<file path="src/rtl/usb_packet_receiver_pkg.sv">
`default_nettype none
// ============================================================================
//  Package     : USBPkg
//  Description : Shared types, CRC constants and helper functions for the
//                bit-serial USB packet receiver.
//  Revision    : 1.0 - initial release
// ============================================================================
package USBPkg;

    // Line state as {dp, dm}
    typedef enum logic [1:0] {
        BUS_SE0 = 2'b00,
        BUS_K   = 2'b01,
        BUS_J   = 2'b10,
        BUS_SE1 = 2'b11
    } bus_state_t;

    typedef enum logic [3:0] {
        PID_OUT   = 4'b0001,
        PID_IN    = 4'b1001,
        PID_DATA0 = 4'b0011,
        PID_DATA1 = 4'b1011,
        PID_ACK   = 4'b0010,
        PID_NAK   = 4'b1010
    } pid_t;

    typedef enum logic [2:0] {
        ERR_NONE  = 3'd0,
        ERR_SYNC  = 3'd1,
        ERR_PID   = 3'd2,
        ERR_STUFF = 3'd3,
        ERR_CRC5  = 3'd4,
        ERR_CRC16 = 3'd5,
        ERR_LEN   = 3'd6,
        ERR_SE1   = 3'd7
    } err_code_t;

    typedef enum logic [2:0] {
        ST_IDLE  = 3'd0,
        ST_SYNC  = 3'd1,
        ST_PID   = 3'd2,
        ST_TOKEN = 3'd3,
        ST_DATA  = 3'd4,
        ST_EOP1  = 3'd5,
        ST_EOP2  = 3'd6,
        ST_DRAIN = 3'd7
    } rx_state_t;

    localparam logic [4:0]  CRC5_POLY      = 5'b00101;
    localparam logic [4:0]  CRC5_INIT      = 5'b11111;
    localparam logic [4:0]  CRC5_RESIDUAL  = 5'b01100;
    localparam logic [15:0] CRC16_POLY     = 16'h8005;
    localparam logic [15:0] CRC16_INIT     = 16'hFFFF;
    localparam logic [15:0] CRC16_RESIDUAL = 16'h800D;

    // One serial CRC5 step; feedback taken from the MSB
    function automatic logic [4:0] crc5_step(input logic [4:0] crc, input logic b);
        logic fb;
        fb = b ^ crc[4];
        return {crc[3:0], 1'b0} ^ (fb ? CRC5_POLY : 5'b0);
    endfunction

    // One serial CRC16 step; feedback taken from the MSB
    function automatic logic [15:0] crc16_step(input logic [15:0] crc, input logic b);
        logic fb;
        fb = b ^ crc[15];
        return {crc[14:0], 1'b0} ^ (fb ? CRC16_POLY : 16'b0);
    endfunction

    function automatic logic pid_is_known(input logic [3:0] nib);
        case (nib)
            PID_OUT, PID_IN, PID_DATA0, PID_DATA1, PID_ACK, PID_NAK: return 1'b1;
            default:                                                 return 1'b0;
        endcase
    endfunction

endpackage
`default_nettype wire

</file>
<file path="src/rtl/usb_packet_receiver_nrzi_unstuff.sv">
`default_nettype none
// ============================================================================
//  Module      : usb_nrzi_unstuff
//  Description : NRZI decoder and bit unstuffer. Classifies the line state,
//                decodes J/K samples into bits and flags the stuffed bit that
//                follows six consecutive ones.
//  Revision    : 1.0 - initial release
// ============================================================================
module usb_nrzi_unstuff
    import USBPkg::*;
(
    input  logic clock,
    input  logic reset,
    input  logic dp,
    input  logic dm,
    input  logic force_j,    // treat previous level as J (receiver idle)
    input  logic clr_ones,   // restart the run-of-ones count
    output logic rx_bit,
    output logic bit_valid,  // low on stuffed bits and on SE0/SE1
    output logic se0,
    output logic se1,
    output logic stuff_err
);

    bus_state_t line;
    logic       jk;
    logic       prev_j;
    logic       stuffed;
    logic       prev_j_q, prev_j_d;
    logic [2:0] ones_q, ones_d;

    // Decode the current sample and work out the next previous-level / run count
    always_comb begin
        line      = bus_state_t'({dp, dm});
        se0       = (line == BUS_SE0);
        se1       = (line == BUS_SE1);
        jk        = !se0 && !se1;
        prev_j    = force_j | prev_j_q;
        rx_bit    = jk && ((line == BUS_J) == prev_j);
        stuffed   = jk && (ones_q == 3'd6);
        bit_valid = jk && !stuffed;
        stuff_err = stuffed && rx_bit;
        prev_j_d  = jk ? (line == BUS_J) : prev_j;
        ones_d    = ones_q;
        if (clr_ones || stuffed) begin
            ones_d = 3'd0;
        end else if (jk) begin
            ones_d = rx_bit ? ones_q + 3'd1 : 3'd0;
        end
    end

    // Previous line level and run-of-ones register
    always_ff @(posedge clock) begin
        if (reset) begin
            prev_j_q <= 1'b1;
            ones_q   <= 3'd0;
        end else begin
            prev_j_q <= prev_j_d;
            ones_q   <= ones_d;
        end
    end

endmodule
`default_nettype wire

</file>
<file path="src/rtl/usb_packet_receiver.sv">
`default_nettype none
// ============================================================================
//  Module      : usb_packet_receiver
//  Description : Bit-serial USB packet receiver. Frames SYNC/PID/fields/EOP,
//                checks PID, CRC5 and CRC16, and presents decoded fields with
//                a one-cycle valid or error pulse.
//  Revision    : 1.0 - initial release
// ============================================================================
module usb_packet_receiver
    import USBPkg::*;
(
    input  logic        clock,
    input  logic        reset,
    input  logic        dp,
    input  logic        dm,
    output logic        pkt_valid,
    output logic        pkt_error,
    output logic [2:0]  err_code,
    output logic [3:0]  pid,
    output logic [6:0]  addr,
    output logic [3:0]  endp,
    output logic [63:0] data,
    output logic        busy
);

    logic rx_bit, bit_valid, se0, se1, stuff_err;
    logic line_j;

    rx_state_t   state_q, state_d;
    logic [6:0]  cnt_q, cnt_d;
    logic [6:0]  pid_sr_q, pid_sr_d;
    logic [10:0] tok_q, tok_d;
    logic [63:0] pay_q, pay_d;
    logic [4:0]  crc5_q, crc5_d;
    logic [15:0] crc16_q, crc16_d;
    logic [3:0]  rx_pid_q, rx_pid_d;
    logic        se0_seen_q, se0_seen_d;

    logic        pkt_valid_q, pkt_valid_d;
    logic        pkt_error_q, pkt_error_d;
    logic [2:0]  err_code_q, err_code_d;
    logic [3:0]  pid_q, pid_d;
    logic [6:0]  addr_q, addr_d;
    logic [3:0]  endp_q, endp_d;
    logic [63:0] data_q, data_d;
    logic        busy_q, busy_d;

    logic        fail;
    err_code_t   fail_code;
    logic [7:0]  pid_byte;
    logic [4:0]  crc5_nx;
    logic [15:0] crc16_nx;

    assign line_j = dp & ~dm;

    usb_nrzi_unstuff u_nrzi (
        .clock     (clock),
        .reset     (reset),
        .dp        (dp),
        .dm        (dm),
        .force_j   (state_q == ST_IDLE),
        .clr_ones  ((state_q == ST_IDLE) || (state_q == ST_SYNC) ||
                    (state_q == ST_EOP2) || (state_q == ST_DRAIN)),
        .rx_bit    (rx_bit),
        .bit_valid (bit_valid),
        .se0       (se0),
        .se1       (se1),
        .stuff_err (stuff_err)
    );

    // Packet framing FSM: next state, field capture, CRC and output pulses
    always_comb begin
        state_d     = state_q;
        cnt_d       = cnt_q;
        pid_sr_d    = pid_sr_q;
        tok_d       = tok_q;
        pay_d       = pay_q;
        crc5_d      = crc5_q;
        crc16_d     = crc16_q;
        rx_pid_d    = rx_pid_q;
        se0_seen_d  = se0_seen_q;
        pkt_valid_d = 1'b0;
        pkt_error_d = 1'b0;
        err_code_d  = err_code_q;
        pid_d       = pid_q;
        addr_d      = addr_q;
        endp_d      = endp_q;
        data_d      = data_q;
        fail        = 1'b0;
        fail_code   = ERR_NONE;
        pid_byte    = {rx_bit, pid_sr_q};
        crc5_nx     = crc5_step(crc5_q, rx_bit);
        crc16_nx    = crc16_step(crc16_q, rx_bit);

        case (state_q)
            ST_IDLE: begin
                // The first K decodes to 0 and is SYNC bit 0
                if (bit_valid && !rx_bit) begin
                    state_d = ST_SYNC;
                    cnt_d   = 7'd1;
                end
            end
            ST_SYNC: begin
                if (se1) begin
                    fail = 1'b1; fail_code = ERR_SE1;
                end else if (se0) begin
                    fail = 1'b1; fail_code = ERR_SYNC;
                end else if (bit_valid) begin
                    if (rx_bit != (cnt_q == 7'd7)) begin
                        fail = 1'b1; fail_code = ERR_SYNC;
                    end else if (cnt_q == 7'd7) begin
                        state_d = ST_PID;
                        cnt_d   = 7'd0;
                    end else begin
                        cnt_d = cnt_q + 7'd1;
                    end
                end
            end
            ST_PID: begin
                if (se1) begin
                    fail = 1'b1; fail_code = ERR_SE1;
                end else if (stuff_err) begin
                    fail = 1'b1; fail_code = ERR_STUFF;
                end else if (se0) begin
                    fail = 1'b1; fail_code = ERR_LEN;
                end else if (bit_valid) begin
                    if (cnt_q == 7'd7) begin
                        if ((pid_byte[7:4] != ~pid_byte[3:0]) || !pid_is_known(pid_byte[3:0])) begin
                            fail = 1'b1; fail_code = ERR_PID;
                        end else begin
                            rx_pid_d = pid_byte[3:0];
                            cnt_d    = 7'd0;
                            crc5_d   = CRC5_INIT;
                            crc16_d  = CRC16_INIT;
                            case (pid_byte[3:0])
                                PID_OUT, PID_IN:     state_d = ST_TOKEN;
                                PID_DATA0, PID_DATA1: state_d = ST_DATA;
                                default:             state_d = ST_EOP1;
                            endcase
                        end
                    end else begin
                        pid_sr_d = {rx_bit, pid_sr_q[6:1]};
                        cnt_d    = cnt_q + 7'd1;
                    end
                end
            end
            ST_TOKEN: begin
                if (se1) begin
                    fail = 1'b1; fail_code = ERR_SE1;
                end else if (stuff_err) begin
                    fail = 1'b1; fail_code = ERR_STUFF;
                end else if (se0) begin
                    fail = 1'b1; fail_code = ERR_LEN;
                end else if (bit_valid) begin
                    crc5_d = crc5_nx;
                    if (cnt_q < 7'd11) begin
                        tok_d = {rx_bit, tok_q[10:1]};
                    end
                    if (cnt_q == 7'd15) begin
                        if (crc5_nx != CRC5_RESIDUAL) begin
                            fail = 1'b1; fail_code = ERR_CRC5;
                        end else begin
                            state_d = ST_EOP1;
                        end
                    end else begin
                        cnt_d = cnt_q + 7'd1;
                    end
                end
            end
            ST_DATA: begin
                if (se1) begin
                    fail = 1'b1; fail_code = ERR_SE1;
                end else if (stuff_err) begin
                    fail = 1'b1; fail_code = ERR_STUFF;
                end else if (se0) begin
                    fail = 1'b1; fail_code = ERR_LEN;
                end else if (bit_valid) begin
                    crc16_d = crc16_nx;
                    if (cnt_q < 7'd64) begin
                        pay_d = {rx_bit, pay_q[63:1]};
                    end
                    if (cnt_q == 7'd79) begin
                        if (crc16_nx != CRC16_RESIDUAL) begin
                            fail = 1'b1; fail_code = ERR_CRC16;
                        end else begin
                            state_d = ST_EOP1;
                        end
                    end else begin
                        cnt_d = cnt_q + 7'd1;
                    end
                end
            end
            ST_EOP1: begin
                // A stuffed bit may still trail the last field bit here
                if (se1) begin
                    fail = 1'b1; fail_code = ERR_SE1;
                end else if (stuff_err) begin
                    fail = 1'b1; fail_code = ERR_STUFF;
                end else if (se0) begin
                    state_d    = ST_EOP2;
                    se0_seen_d = 1'b0;
                end else if (bit_valid) begin
                    fail = 1'b1; fail_code = ERR_LEN;
                end
            end
            ST_EOP2: begin
                // se0_seen marks the second SE0; J after it closes the packet
                if (se1) begin
                    fail = 1'b1; fail_code = ERR_SE1;
                end else if (se0) begin
                    if (se0_seen_q) begin
                        fail = 1'b1; fail_code = ERR_LEN;
                    end else begin
                        se0_seen_d = 1'b1;
                    end
                end else if (line_j && se0_seen_q) begin
                    state_d     = ST_IDLE;
                    pkt_valid_d = 1'b1;
                    err_code_d  = ERR_NONE;
                    pid_d       = rx_pid_q;
                    case (rx_pid_q)
                        PID_OUT, PID_IN: begin
                            addr_d = tok_q[6:0];
                            endp_d = tok_q[10:7];
                        end
                        PID_DATA0, PID_DATA1: data_d = pay_q;
                        default: ;
                    endcase
                end else begin
                    fail = 1'b1; fail_code = ERR_LEN;
                end
            end
            ST_DRAIN: begin
                // Ignore the bus until an SE0 is followed by J
                if (se0) begin
                    se0_seen_d = 1'b1;
                end else if (line_j && se0_seen_q) begin
                    state_d = ST_IDLE;
                end else begin
                    se0_seen_d = 1'b0;
                end
            end
            default: state_d = ST_IDLE;
        endcase

        if (fail) begin
            state_d     = ST_DRAIN;
            pkt_error_d = 1'b1;
            err_code_d  = fail_code;
            se0_seen_d  = se0;
        end

        busy_d = (state_d != ST_IDLE) && (state_d != ST_DRAIN);
    end

    // State, working registers and registered outputs
    always_ff @(posedge clock) begin
        if (reset) begin
            state_q     <= ST_IDLE;
            cnt_q       <= 7'd0;
            pid_sr_q    <= 7'd0;
            tok_q       <= 11'd0;
            pay_q       <= 64'd0;
            crc5_q      <= CRC5_INIT;
            crc16_q     <= CRC16_INIT;
            rx_pid_q    <= 4'd0;
            se0_seen_q  <= 1'b0;
            pkt_valid_q <= 1'b0;
            pkt_error_q <= 1'b0;
            err_code_q  <= 3'd0;
            pid_q       <= 4'd0;
            addr_q      <= 7'd0;
            endp_q      <= 4'd0;
            data_q      <= 64'd0;
            busy_q      <= 1'b0;
        end else begin
            state_q     <= state_d;
            cnt_q       <= cnt_d;
            pid_sr_q    <= pid_sr_d;
            tok_q       <= tok_d;
            pay_q       <= pay_d;
            crc5_q      <= crc5_d;
            crc16_q     <= crc16_d;
            rx_pid_q    <= rx_pid_d;
            se0_seen_q  <= se0_seen_d;
            pkt_valid_q <= pkt_valid_d;
            pkt_error_q <= pkt_error_d;
            err_code_q  <= err_code_d;
            pid_q       <= pid_d;
            addr_q      <= addr_d;
            endp_q      <= endp_d;
            data_q      <= data_d;
            busy_q      <= busy_d;
        end
    end

    assign pkt_valid = pkt_valid_q;
    assign pkt_error = pkt_error_q;
    assign err_code  = err_code_q;
    assign pid       = pid_q;
    assign addr      = addr_q;
    assign endp      = endp_q;
    assign data      = data_q;
    assign busy      = busy_q;

endmodule
`default_nettype wire
</file>
<file path="config.mk">
export PLATFORM = asap7
export DESIGN_NAME = usb_packet_receiver
export DESIGN_NICKNAME = d
export VERILOG_FILES = /design/src/rtl/usb_packet_receiver_pkg.sv /design/src/rtl/usb_packet_receiver_nrzi_unstuff.sv /design/src/rtl/usb_packet_receiver.sv
export SDC_FILE = /design/constraint.sdc
export NUM_CORES = 1
export LEC_CHECK = 0
export BUFFER_PORTS_ARGS = -buffer_cell BUFx2_ASAP7_75t_R
export CAP_MARGIN = 40
export CORE_UTILIZATION = 60
export CORNER = TC
export DETAILED_ROUTE_END_ITERATION = 12
export PLACE_DENSITY_LB_ADDON = 0.05
export RECOVER_POWER = 50
export SLEW_MARGIN = 0
export SYNTH_ARGS = -nofsm -noshare
export SYNTH_HDL_FRONTEND = slang
export SYNTH_SLANG_ARGS = --single-unit
</file>
<file path="constraint.sdc">
# times in ps, capacitances in fF
create_clock -name clock -period 510 [get_ports clock]
set_input_delay 25.5 -clock clock [delete_from_list [all_inputs] [get_ports clock]]
set_output_delay 25.5 -clock clock [all_outputs]
set_load 0.5 [all_outputs]
</file>
After elaboration in Yosys (flattened, before gate mapping)
Cells that the tools add are included.

word-level totals
  output and inout port bits = 85
  flip-flop bits (word level) = 207
  word-level logic and storage cells = 309
  input bits = 4

operators by class
  multiplexer cells = 167
  $add $sub $neg = 2
  eq/ne operators = 59
  bitwise gates (word level) = 14
  reductions and logical operators = 46
  $lt $le $gt $ge = 2

operators by type and width
  cell                                                                    number
  3-bit two-way mux                                                       62
  16-bit two-way mux                                                      11
  7-bit two-way mux                                                       22
  1-bit two-way mux                                                       51
  5-bit two-way mux                                                       10
  2-bit inequality test (second input constant)                           21
  7-bit one-hot mux with 5 select lines                                   1
  16-bit one-hot mux with 2 select lines                                  1
  3-bit one-hot mux with 8 select lines                                   1
  11-bit AND reduction                                                    2
  3-bit inequality test (second input constant)                           7
  21-bit AND reduction                                                    1
  4-bit equality test (second input constant)                             5
  3-bit one-hot mux with 6 select lines                                   1
  6-bit AND reduction                                                     3
  16-bit inequality test (second input constant)                          1
  16-bit bitwise XOR                                                      1
  3-bit equality test (second input constant)                             5
  7-bit AND reduction                                                     2
  4-bit by 2-bit equality test with 1-bit output (second input constant)  3
  5-bit one-hot mux with 2 select lines                                   1
  5-bit AND reduction                                                     2
  2-bit OR reduction                                                      5
  4-bit by 1-bit equality test with 1-bit output (second input constant)  2
  38 further kinds                                                        69

Longest topological paths before layout
Gate-level depths: netlist (run 1).

  word-level depth = 23
  depth in mapped cells = 11
  mapped depth without buffers = 8

Cells and area by module
A second synthesis (run 1) with hierarchy kept.

second synthesis, totals
  cell total of the unflattened synthesis = 1,108
  area total of the unflattened synthesis = 138.175 µm²

modules (own cells, without submodules)
  module               times used  area an instance (µm²)  sequential area each (µm²)  cells each
  usb_packet_receiver  1           133.932                 59.195                      1,071
  usb_nrzi_unstuff     1           4.243                   1.166                       37

Worst setup path before layout (run 1)
Ideal clock, no wire load.

  path kind = flip-flop to flip-flop
  from = register state_q[0]
  to = register cnt_q[6]
  library setup time = 20.2 ps
  data arrival time = 352.3 ps
  stages on the path, launching flop included = 11
  setup slack = 137.5 ps
  cells stage by stage = DFFHQNx1 BUFx3 NAND3x1 AO211x2 NAND2x1 BUFx3 AND3x1 OR4x1 OR5x1 OAI21x1 AND3x2

between the ends
  cells in the longest elaborated chain, start to end = 8
  elaborated cells between the ends (all ways) = 37

ends and longest elaborated chain
  element                                                                                 RTL line                                               source
  from (decl)                                                                             usb_packet_receiver.sv:29                              rx_state_t state_q, state_d;
  from (signal assigned)                                                                  usb_packet_receiver.sv:277                             state_q <= state_d;
  3-bit logical NOT                                                                       usb_packet_receiver.sv:61, usb_packet_receiver.sv:95
  1-bit bitwise OR                                                                        usb_packet_receiver_nrzi_unstuff.sv:38                 prev_j = force_j | prev_j_q;
  1-bit equality test                                                                     usb_packet_receiver_nrzi_unstuff.sv:39                 rx_bit = jk && ((line == BUS_J) == prev_j);
  1-bit logical AND                                                                       usb_packet_receiver_nrzi_unstuff.sv:39
  4-bit inequality test / 1-bit logical NOT (equally long branches)                       usb_packet_receiver.sv:128, usb_packet_receiver.sv:98
  1-bit logical OR / 1-bit logical AND (equally long branches)                            usb_packet_receiver.sv:128, usb_packet_receiver.sv:98
  3-bit inequality test (no source line) / 2-bit inequality test (equally long branches)  -
  21-bit AND reduction (no source line)                                                   -
  to (signal assigned)                                                                    usb_packet_receiver.sv:278                             cnt_q <= cnt_d;
  to (decl)                                                                               usb_packet_receiver.sv:30                              logic [6:0] cnt_q, cnt_d;

Several ways; a longest one is shown, not always the timed one.
A chain may end at the register's enable or synchronous reset.

Worst setup path in the final report (run 1)
  from = register state_q[0]
  to = register pay_q[27]

between the ends
  cells in the longest elaborated chain, start to end = 7
  elaborated cells between the ends (all ways) = 8

ends and longest elaborated chain
  element                                   RTL line                                source
  3-bit logical NOT                         usb_packet_receiver.sv:61               .force_j (state_q == ST_IDLE),
  1-bit bitwise OR                          usb_packet_receiver_nrzi_unstuff.sv:38
  1-bit equality test                       usb_packet_receiver_nrzi_unstuff.sv:39
  1-bit logical AND                         usb_packet_receiver_nrzi_unstuff.sv:39
  1-bit logical AND                         usb_packet_receiver_nrzi_unstuff.sv:42  stuff_err = stuffed && rx_bit;
  1-bit inverter (no source line)           -
  6-bit AND reduction (no source line) (*)  -
  to (signal assigned)                      usb_packet_receiver.sv:281              pay_q <= pay_d;
  to (decl)                                 usb_packet_receiver.sv:33               logic [63:0] pay_q, pay_d;

Every way passes the cells marked *; elsewhere a longest branch is shown, timed or not.

==> flow_metrics.py, run 1 <==
metrics = {
    "run_status": {
        "status": "finished, violations left",
        "violations": "max-slew violations",
    },
    "floorplanning": {
        "die_h_microns": 17.01,
        "die_area_sq_um": 289.4,
        "core_area_sq_um": 222.1,
        "initial_utilization": 0.6087,
        "rows": 55,
        "die_w_microns": 17.01,
        "floorplan.io_pins": 89,
    },
    "worst_setup_path": {
        "start_kind": "flip-flop",
        "end_kind": "flip-flop",
        "worst_path_most_repeated_cell": "BUFx2",
        "cp_max_fo": 55,
        "cp.required_ps": 589,
        "cp_slowest_cell": "BUFx2",
        "cpPeakStageDelay_ps": 123,
        "worstPathCellList": "BUFx2, NAND2x1, NOR2x1, AND3x1, BUFx2, OA211x2",
        "critPathArrivalTime_ps": 558,
        "critPathKind": "flip-flop to flip-flop",
        "critical_path.n_buffers_inverters": 2,
        "path_delay_family": "buffers and inverters",
    },
    "synth": {
        "ys_warn_count": 1,
        "synth_area_sq_um": 135.2,
        "ys_ff_latch": 207,
        "avgSynthCellArea_sq_um": 0.1278,
        "synth-main-ff-cell": "DFFHQNx1",
        "synth_area_leader_cell": "DFFHQNx1",
        "synth_cells": 1058,
        "synth_top_cell_area_share": 0.4465,
        "synth_area_leaders": "DFFHQNx1 45%, OA211x2 15%, NAND2x1 13%",
        "ys_types": 37,
        "async_flop_share": 0,
        "synth_nets": 1062,
        "seq_area_frac_synth": 0.4465,
    },
    "cts": {
        "clock-sinks": 207,
        "htreeDepth": 1,
        "ctsRootBufferMaster": "BUFx4",
        "cts.path.max_buffers": 3,
        "cts_buffers": 25,
        "clk_latency_ps": 97,
        "cts_tree": "done",
        "cts_resized": 0,
        "clk_pin_slew_worst_paths_ps": 17,
    },
    "placed_design": {
        "dpl-instance-area_sq_um": 140.7,
        "io_buffers": 88,
        "place.detailed.hpwl_microns": 1500,
        "place.gp.congestion": 0.5586,
    },
    "drt": {
        "wire_per_inst_microns": 1.789,
        "final_antenna_net_count": 0,
        "drcViolationCount": 0,
        "m3_length_microns": 1082,
        "wl_m4_microns": 167,
        "drt_wl_total_microns": 2224,
        "drt_iter0_markers": 279,
        "num_vias": 8794,
        "wl_m2_microns": 903,
        "drtPass1Iterations": 6,
        "viasPerCell": 7.075,
    },
    "finish": {
        "final_cell_mix": "207 x DFFHQNx1, 199 x NAND2x1, 173 x INVx1",
        "fin_area_sq_um": 147.4,
        "layout_commonest_cell": "DFFHQNx1",
        "seq_area_sq_um": 60.36,
        "fillers": 1195,
        "areaGrowthSynthToFinish_pct": 8.994,
        "final_util": 0.6634,
        "drive_gt1_frac": 0.3398,
        "n_antenna_cell": 0,
        "multi_input_area_sq_um": 61.35,
        "nets": 1119,
    },
    "global_routing": {
        "grt_remaining_overflow": 0,
        "grt_max_degree": 162,
        "grt_use_total": 0.09291,
        "grt_pass1_vias": 8064,
        "grt_pass1_wl_microns": 3651,
    },
    "timing": {
        "rsz0062_at_grt": "false",
        "hold_violations": 0,
        "clock_skew_ps": 8.087,
        "setup_viol": 0,
        "fmax_ghz": 2.088,
        "tightest_slew_ps": 323.2,
        "relSlewSlack": -0.009941,
        "finalCritPeriodShare": 0.9392,
        "holdWs_ps": 6.263,
        "final.setup.tns_ps": 0,
        "drv_slew": 12,
        "period_needed_ps": 479.0,
    },
    "pwr": {
        "seqPwrFrac": 0.460,
        "power_leakage_uw": 0.1455,
        "swShare": 0.2980,
        "p_switching_uw": 406.8,
        "intPower_uw": 958.1,
        "combinationalPowerShare": 0.247,
        "power.clock.fraction": 0.292,
        "vdd_drop_max_uv": 3431,
        "p_per_area_nw_per_um2": 9264,
    },
    "job": {
        "drv_cap": 0,
    },
    "hold_path": {
        "hp-class": "input port to flip-flop",
    },
}
==> state kept, by name, summed over array words and instances (netlist names), 3 cells and up <==
| register | flops |
|---|---|
| crc5_q | 5 |
| pay_q | 64 |
| err_code | 3 |
| addr | 7 |
| pid | 4 |
| pid_sr_q | 7 |
| data | 64 |
| u_nrzi.ones_q | 3 |
| tok_q | 11 |
| cnt_q | 7 |
| crc16_q | 16 |
| rx_pid_q | 4 |
| endp | 4 |
| state_q | 3 |
==> layout make-up <==
class,instances,area share
Timing Repair Buffer,106,0.05640
Inverter,174,0.05185
Clock buffer,44,0.04353
Sequential cell,207,0.4096
Multi-Input combinational cell,601,0.4163
Tap cell,110,0.02177
Clock inverter,1,0.0004947
==> cell families after synthesis <==
| kind of cell | after synthesis | share of synthesized area |
|---|---|---|
| flops | 207 | 0.4465 |
| simple gates | 334 | 0.2219 |
| fa+ha+maj | 1 | 0.0009706 |
| compound gates | 257 | 0.2202 |
| xor+xnor | 9 | 0.01068 |
| buf+inv | 250 | 0.09975 |
==> metrics by stage <==
stage               setup WS, ps  power (uW)  instances
global route               26.80        1404       1243
finish                     31.00        1365       1243
floorplan                  137.5       954.4       1058
CTS                        71.14        1367       1243
detailed placement         72.09       977.4       1194
global placement           79.32       976.7       1194
==> path summary, 6_finish.rpt <==
check	end	start	slack, ps	cells after the start
min reg2reg	crc5_q[0]	crc5_q[0]	71	2
max	pay_q[27]	state_q[0]	31	6
max reg2reg	pay_q[27]	state_q[0]	31	6
min	state_q[0]	reset	6	3
==> layer usage <==
| layer | track usage | vias to the layer above | share of wire |
|---|---|---|---|
| M6 | 0 | 0 | 0 |
| M5 | 0.02066 | 0 | 0.031 |
| M4 | 0.02310 | 88 | 0.075 |
| M2 | 0.2205 | 4712 | 0.41 |
| M1 | - | 3648 | - |
| M7 | 0 | - | 0 |
| M3 | 0.1884 | 346 | 0.49 |
==> repair_timing <==
action                    4_1_cts  5_1_grt
hold endpoints to repair       25        0
setup buffers                   0        0
hold buffers                    4        0
==> power groups by stage <==
stage	clock (uW)	combinational [uW]	sequential [uW]
global route	418	353	632
global placement	0	332	645
floorplan	0	324	631
finish	399	337	628
detailed placement	0	333	645
CTS	403	335	629
==> worst register-to-register path, stage delays in order, from the launching register on <==
cell and delay [ps]:
DFFHQNx1 80, BUFx2 52, NAND2x1 31, NOR2x1 29, AND3x1 61, BUFx2 125
OA211x2 83
==> synthesized netlist by cell type (13+ instances only) <==
cell,instances
AND3x1,23
BUFx2,69
OA21x2,20
OA211x2,171
NAND2x1,199
DFFHQNx1,207
AO21x1,35
AND4x1,14
AND2x2,13
OR3x1,39
INVx1,174
OR4x1,20
(Power assumes the default switching activity.)
==> run 2, diff against run 1 <==
Settings changed: RECOVER_POWER 50 to default.
==> run 2 against run 1 <==
Net effect: the run still ends with max-slew violations unresolved; largest cell class unchanged; first-iteration DRC count shrank 4.3%; critical endpoint is now crc16_q[14]; sequential cell count is the same; combinational power is essentially flat; critical path type unchanged.
==> flow_metrics.py, run 2 (same netlist as run 1, synthesis figures left out) <==
metrics = {
    "run_status": {
        "status": "finished, violations left",
        "violations": "max-slew violations",
    },
    "hold_path": {
        "hp-class": "input port to flip-flop",
    },
    "finish": {
        "final_cell_mix": "207 x DFFHQNx1, 199 x NAND2x1, 173 x INVx1",
        "final_util": 0.6641,
        "layout_commonest_cell": "DFFHQNx1",
        "fillers": 1193,
        "n_antenna_cell": 0,
        "nets": 1119,
        "layout.cells.non_filler": 1243,
        "areaGrowthSynthToFinish_pct": 9.102,
        "drive_gt1_frac": 0.3398,
        "fin_area_sq_um": 147.5,
    },
    "timing": {
        "tightest_slew_ps": 321.4,
        "relSlewSlack": -0.004333,
        "period_needed_ps": 448.3,
        "rsz0062_at_grt": "false",
        "clock_skew_ps": 8.039,
        "finalCritPeriodShare": 0.8790,
        "fmax_ghz": 2.231,
        "final.setup.tns_ps": 0,
        "drv_slew": 7,
        "setup_viol": 0,
        "hold_violations": 0,
        "holdWs_ps": 4.430,
    },
    "floorplanning": {
        "rows": 55,
        "floorplan.io_pins": 89,
        "die_h_microns": 17.01,
        "initial_utilization": 0.6087,
        "die_area_sq_um": 289.4,
        "core_area_sq_um": 222.1,
        "die_w_microns": 17.01,
    },
    "cts": {
        "clk_latency_ps": 97,
        "cts_resized": 0,
        "cts_tree": "done",
        "clock-sinks": 207,
        "post-cts-setup-buffers": 0,
        "clk_pin_slew_worst_paths_ps": 17,
        "ctsRootBufferMaster": "BUFx4",
        "cts_buffers": 25,
        "cts.path.max_buffers": 3,
        "htreeDepth": 1,
    },
    "worst_setup_path": {
        "r2r_slack_ps": 62,
        "worstPathCellList": "AND3x1, OR4x1, NAND2x1, AND4x1, OR3x1, AO211x2, OR3x1, AO21x2",
        "start_kind": "flip-flop",
        "cp_max_fo": 32,
        "cp_slowest_cell": "DFFHQNx1",
        "path_delay_family": "simple AND/OR/NAND/NOR gates",
        "cp.required_ps": 590,
        "endpoint": "crc16_q[14]",
        "cp.depth": 8,
        "end_kind": "flip-flop",
        "worst_r2r_path_depth": 8,
        "critPathLaunch": "state_q[1]",
        "cpPeakStageDelay_ps": 93,
        "critPathKind": "flip-flop to flip-flop",
        "critical_path.n_buffers_inverters": 0,
        "worst_path_most_repeated_cell": "OR3x1",
        "rr_startpoint": "state_q[1]",
        "critPathArrivalTime_ps": 528,
        "regToRegEndpoint": "crc16_q[14]",
    },
    "global_routing": {
        "grt_max_degree": 162,
        "grt_pass1_wl_microns": 3651,
        "grt_remaining_overflow": 0,
        "grt_pass1_vias": 8064,
        "grt_use_total": 0.09291,
    },
    "drt": {
        "drcViolationCount": 0,
        "wire_per_inst_microns": 1.792,
        "viasPerCell": 7.087,
        "drt_wl_total_microns": 2227,
        "final_antenna_net_count": 0,
        "drtPass1Iterations": 6,
        "drt_iter0_markers": 267,
        "num_vias": 8809,
    },
    "pwr": {
        "p_per_area_nw_per_um2": 9246,
        "power_leakage_uw": 0.1460,
        "vdd_drop_max_uv": 3467,
    },
    "placed_design": {
        "placed_cells": 1194,
        "dpl-instance-area_sq_um": 140.7,
        "io_buffers": 88,
        "place.detailed.hpwl_microns": 1500,
        "place.gp.congestion": 0.5586,
    },
    "job": {
        "drv_cap": 0,
    },
}
run 2: power by group:
| part | total [uW] | internal (uW) | switching (uW) | leakage, uW |
|---|---|---|---|---|
| registers | 629 | 575 | 53.9 | 0.0454 |
| logic | 336 | 152 | 184 | 0.0921 |
| clock network | 399 | 231 | 168 | 0.00848 |
run 2: worst min-delay path by stage:
| stage | start | to | slack [ps] | depth (start not counted) |
|---|---|---|---|---|
| 4_1_cts | reset | state_q[0] | 3 | 3 |
| 6_report | reset | state_q[0] | 4 | 3 |
| 5_1_grt | reset | state_q[2] | 5 | 3 |
| 3_5_place_dp | crc5_q[3] | crc5_q[3] | 70 | 2 |
| 2_1_floorplan | dp | u_nrzi.prev_j_q | 55 | 3 |
| 3_3_place_gp | crc5_q[0] | crc5_q[0] | 71 | 2 |
run 2: per-layer routing:
metal  wire length, microns  GRT usage  share of wire  vias up
M3                     1076     0.1884           0.48      360
M7                        0          0              0        -
M5                       69    0.02066          0.031        0
M6                        0          0              0        0
M4                      179    0.02310          0.080       91
M2                      903     0.2205           0.41     4710
M1                        -          -              -     3648
run 2: tightest hold or removal path: stages:
cell and delay (ps):
BUFx2 13, BUFx2 51, AOI21x1 18
run 2: area by class of cell:
type | instances | area, sq um | share of cell area
clock buffers | 44 | 6.415 | 0.04349
repair buffers | 106 | 8.456 | 0.05733
well taps | 110 | 3.208 | 0.02175
inverters | 174 | 7.640 | 0.05179
clock inverters | 1 | 0.07290 | 0.0004942
flip-flops and latches | 207 | 60.36 | 0.4092
multi-input cells | 601 | 61.35 | 0.4159
run 2: what timing repair did:
item                                    in CTS  in global routing
endpoints found under the hold margin       25                  0
endpoints found under the setup margin       0                  0
hold buffers                                 4                  0
run 2: through the flow:
step	total power, uW	setup WS, ps
3_5_place_dp	977.4	72.09
4_1_cts	1367	71.14
5_1_grt	1403	52.19
6_report	1364	61.74
3_3_place_gp	976.7	79.32
2_1_floorplan	954.4	137.5
==> run 3, diff against run 2 <==
Settings changed: BUFFER_PORTS_ARGS -buffer_cell BUFx2_ASAP7_75t_R to -buffer_cell BUFx4_ASAP7_75t_R.
==> run 3 against run 2 <==
Net effect: the run now ends clean; maximum frequency increased by 8.5%; count of clock-buffer cells in the layout fell by 4; clock skew increased by 0.25 ps; critical path depth is the same; global-route usage rose by 0.086 points; non-clock buffer count increased by 8; combinational power up 4%; power fell by 0.13%; wire length is 1.8% higher; sequential power shrank 1%; highest routed layer unchanged.
==> flow_metrics.py, run 3 (same netlist as run 1, synthesis figures left out) <==
metrics = {
    "placed_design": {
        "place.detailed.hpwl_microns": 1535,
        "io_buffers": 88,
        "place.gp.congestion": 0.5569,
    },
    "pwr": {
        "power.clock.fraction": 0.287,
        "swShare": 0.2985,
        "p_switching_uw": 406.6,
        "p_per_area_nw_per_um2": 9045,
        "seqPwrFrac": 0.458,
        "power_leakage_uw": 0.1552,
        "intPower_uw": 955.4,
        "combinationalPowerShare": 0.255,
        "vdd_drop_max_uv": 2966,
    },
    "drt": {
        "drtPass1Iterations": 4,
        "drcViolationCount": 0,
        "final_antenna_net_count": 0,
        "drt_iter0_markers": 287,
        "wire_per_inst_microns": 1.817,
        "viasPerCell": 7.121,
        "num_vias": 8887,
        "drt_wl_total_microns": 2267,
    },
    "timing": {
        "period_needed_ps": 413.1,
        "tightest_slew_ps": 141.0,
        "relSlewSlack": 0.5592,
        "holdWs_ps": 4.852,
        "fmax_ghz": 2.421,
        "drv_slew": 0,
        "setup_viol": 0,
        "final.setup.tns_ps": 0,
        "clock_skew_ps": 8.287,
        "rsz0062_at_grt": "false",
        "finalCritPeriodShare": 0.8101,
        "hold_violations": 0,
    },
    "hold_path": {
        "min_path_cells": 5,
        "hp-start": "reset",
        "hp-class": "input port to flip-flop",
        "min_to": "rx_pid_q[2]",
    },
    "global_routing": {
        "grt_pass1_wl_microns": 3676,
        "grt_pass1_vias": 7938,
        "grt_use_total": 0.09377,
        "grt_max_degree": 84,
        "grt_remaining_overflow": 0,
    },
    "worst_setup_path": {
        "cp.required_ps": 591,
        "regToRegEndpoint": "crc16_q[5]",
        "critPathArrivalTime_ps": 494,
        "cp_slowest_cell": "AO211x2",
        "end_kind": "flip-flop",
        "worst_r2r_path_depth": 8,
        "rr_startpoint": "state_q[2]",
        "cpPeakStageDelay_ps": 80,
        "critPathKind": "flip-flop to flip-flop",
        "start_kind": "flip-flop",
        "worst_path_most_repeated_cell": "OR3x1",
        "worstPathCellList": "AND3x1, OR4x1, NAND2x1, AND4x1, OR3x1, AO211x2, OR3x1, AO21x1",
        "r2r_slack_ps": 97,
        "cp_max_fo": 32,
    },
    "finish": {
        "nets": 1126,
        "layout_commonest_cell": "DFFHQNx1",
        "final_cell_mix": "207 x DFFHQNx1, 199 x NAND2x1, 173 x INVx1",
        "areaGrowthSynthToFinish_pct": 11.39,
        "drive_gt1_frac": 0.3427,
        "n_antenna_cell": 0,
    },
    "floorplanning": {
        "die_area_sq_um": 289.4,
        "initial_utilization": 0.6087,
        "rows": 55,
        "floorplan.io_pins": 89,
        "die_w_microns": 17.01,
        "die_h_microns": 17.01,
        "core_area_sq_um": 222.1,
    },
    "run_status": {
        "status": "finished, final reports clean",
    },
    "cts": {
        "ctsRootBufferMaster": "BUFx4",
        "hold_buffers": 6,
        "cts_tree": "done",
        "cts_buffers": 24,
        "clock-sinks": 207,
        "clk_latency_ps": 96,
        "cts_resized": 0,
        "clk_pin_slew_worst_paths_ps": 16,
        "cts.path.max_buffers": 3,
        "htreeDepth": 1,
        "post-cts-setup-buffers": 0,
    },
    "job": {
        "drv_cap": 0,
    },
}
[run 3: cell types whose count changed in the layout (fill, tap and decap cells not counted), sizes merged]
cell  change
INV       +1
BUF       +4
[run 3: area by class of cell]
cell class,count,area [sq um]
Timing Repair Buffer,114,11.81
Multi-Input combinational cell,601,61.35
Fill cell,1164,71.53
Inverter,174,7.640
Tap cell,110,3.208
Clock inverter,2,0.1458
Sequential cell,207,60.36
Clock buffer,40,6.080
[run 3: power by group through the flow]
stage	logic (uW)	registers, uW	clock network, uW
6_report	348	623	391
3_5_place_dp	342	640	0
2_1_floorplan	324	631	0
3_3_place_gp	341	640	0
4_1_cts	345	624	395
5_1_grt	364	627	410
[run 3: worst max path at each step]
stage | startpoint | endpoint | slack, ps | depth (start not counted)
6_report | state_q[2] | crc16_q[5] | 97 | 8
5_1_grt | state_q[2] | crc16_q[6] | 89 | 8
4_1_cts | state_q[2] | crc16_q[13] | 104 | 8
3_5_place_dp | state_q[2] | crc16_q[11] | 104 | 8
3_3_place_gp | state_q[2] | crc16_q[7] | 112 | 8
2_1_floorplan | state_q[0] | cnt_q[6] | 137 | 10
[run 3: routing by layer]
layer	vias to the layer above	wire [microns]	track usage
M1	3660	-	-
M4	86	164	0.01856
M6	0	0	0
M5	0	63	0.01866
M3	364	1106	0.1931
M7	-	0	0
M2	4777	933	0.2253
[run 3: worst max-delay path, delay by kind of cell (launching register included)]
kind / cells / cell delay [ps]
AOI/OAI and AO/OA: 2 / 98
DFF: 1 / 68
and+or+nand+nor: 6 / 219
[run 3: per-stage QoR]
| stage | setup WS (ps) | utilization | std cells | cell area, sq um | power (uW) |
|---|---|---|---|---|---|
| detailed placement | 103.8 | 0.6465 | 1199 | 143.6 | 982.5 |
| finish | 96.87 | 0.6780 | 1248 | 150.6 | 1362 |
| global route | 88.56 | 0.6780 | 1248 | 150.6 | 1401 |
| global placement | 112.0 | 0.6465 | 1199 | 143.6 | 981.3 |
| floorplan | 137.5 | - | 1058 | 135.2 | 954.4 |
| CTS | 103.8 | 0.6765 | 1247 | 150.3 | 1364 |
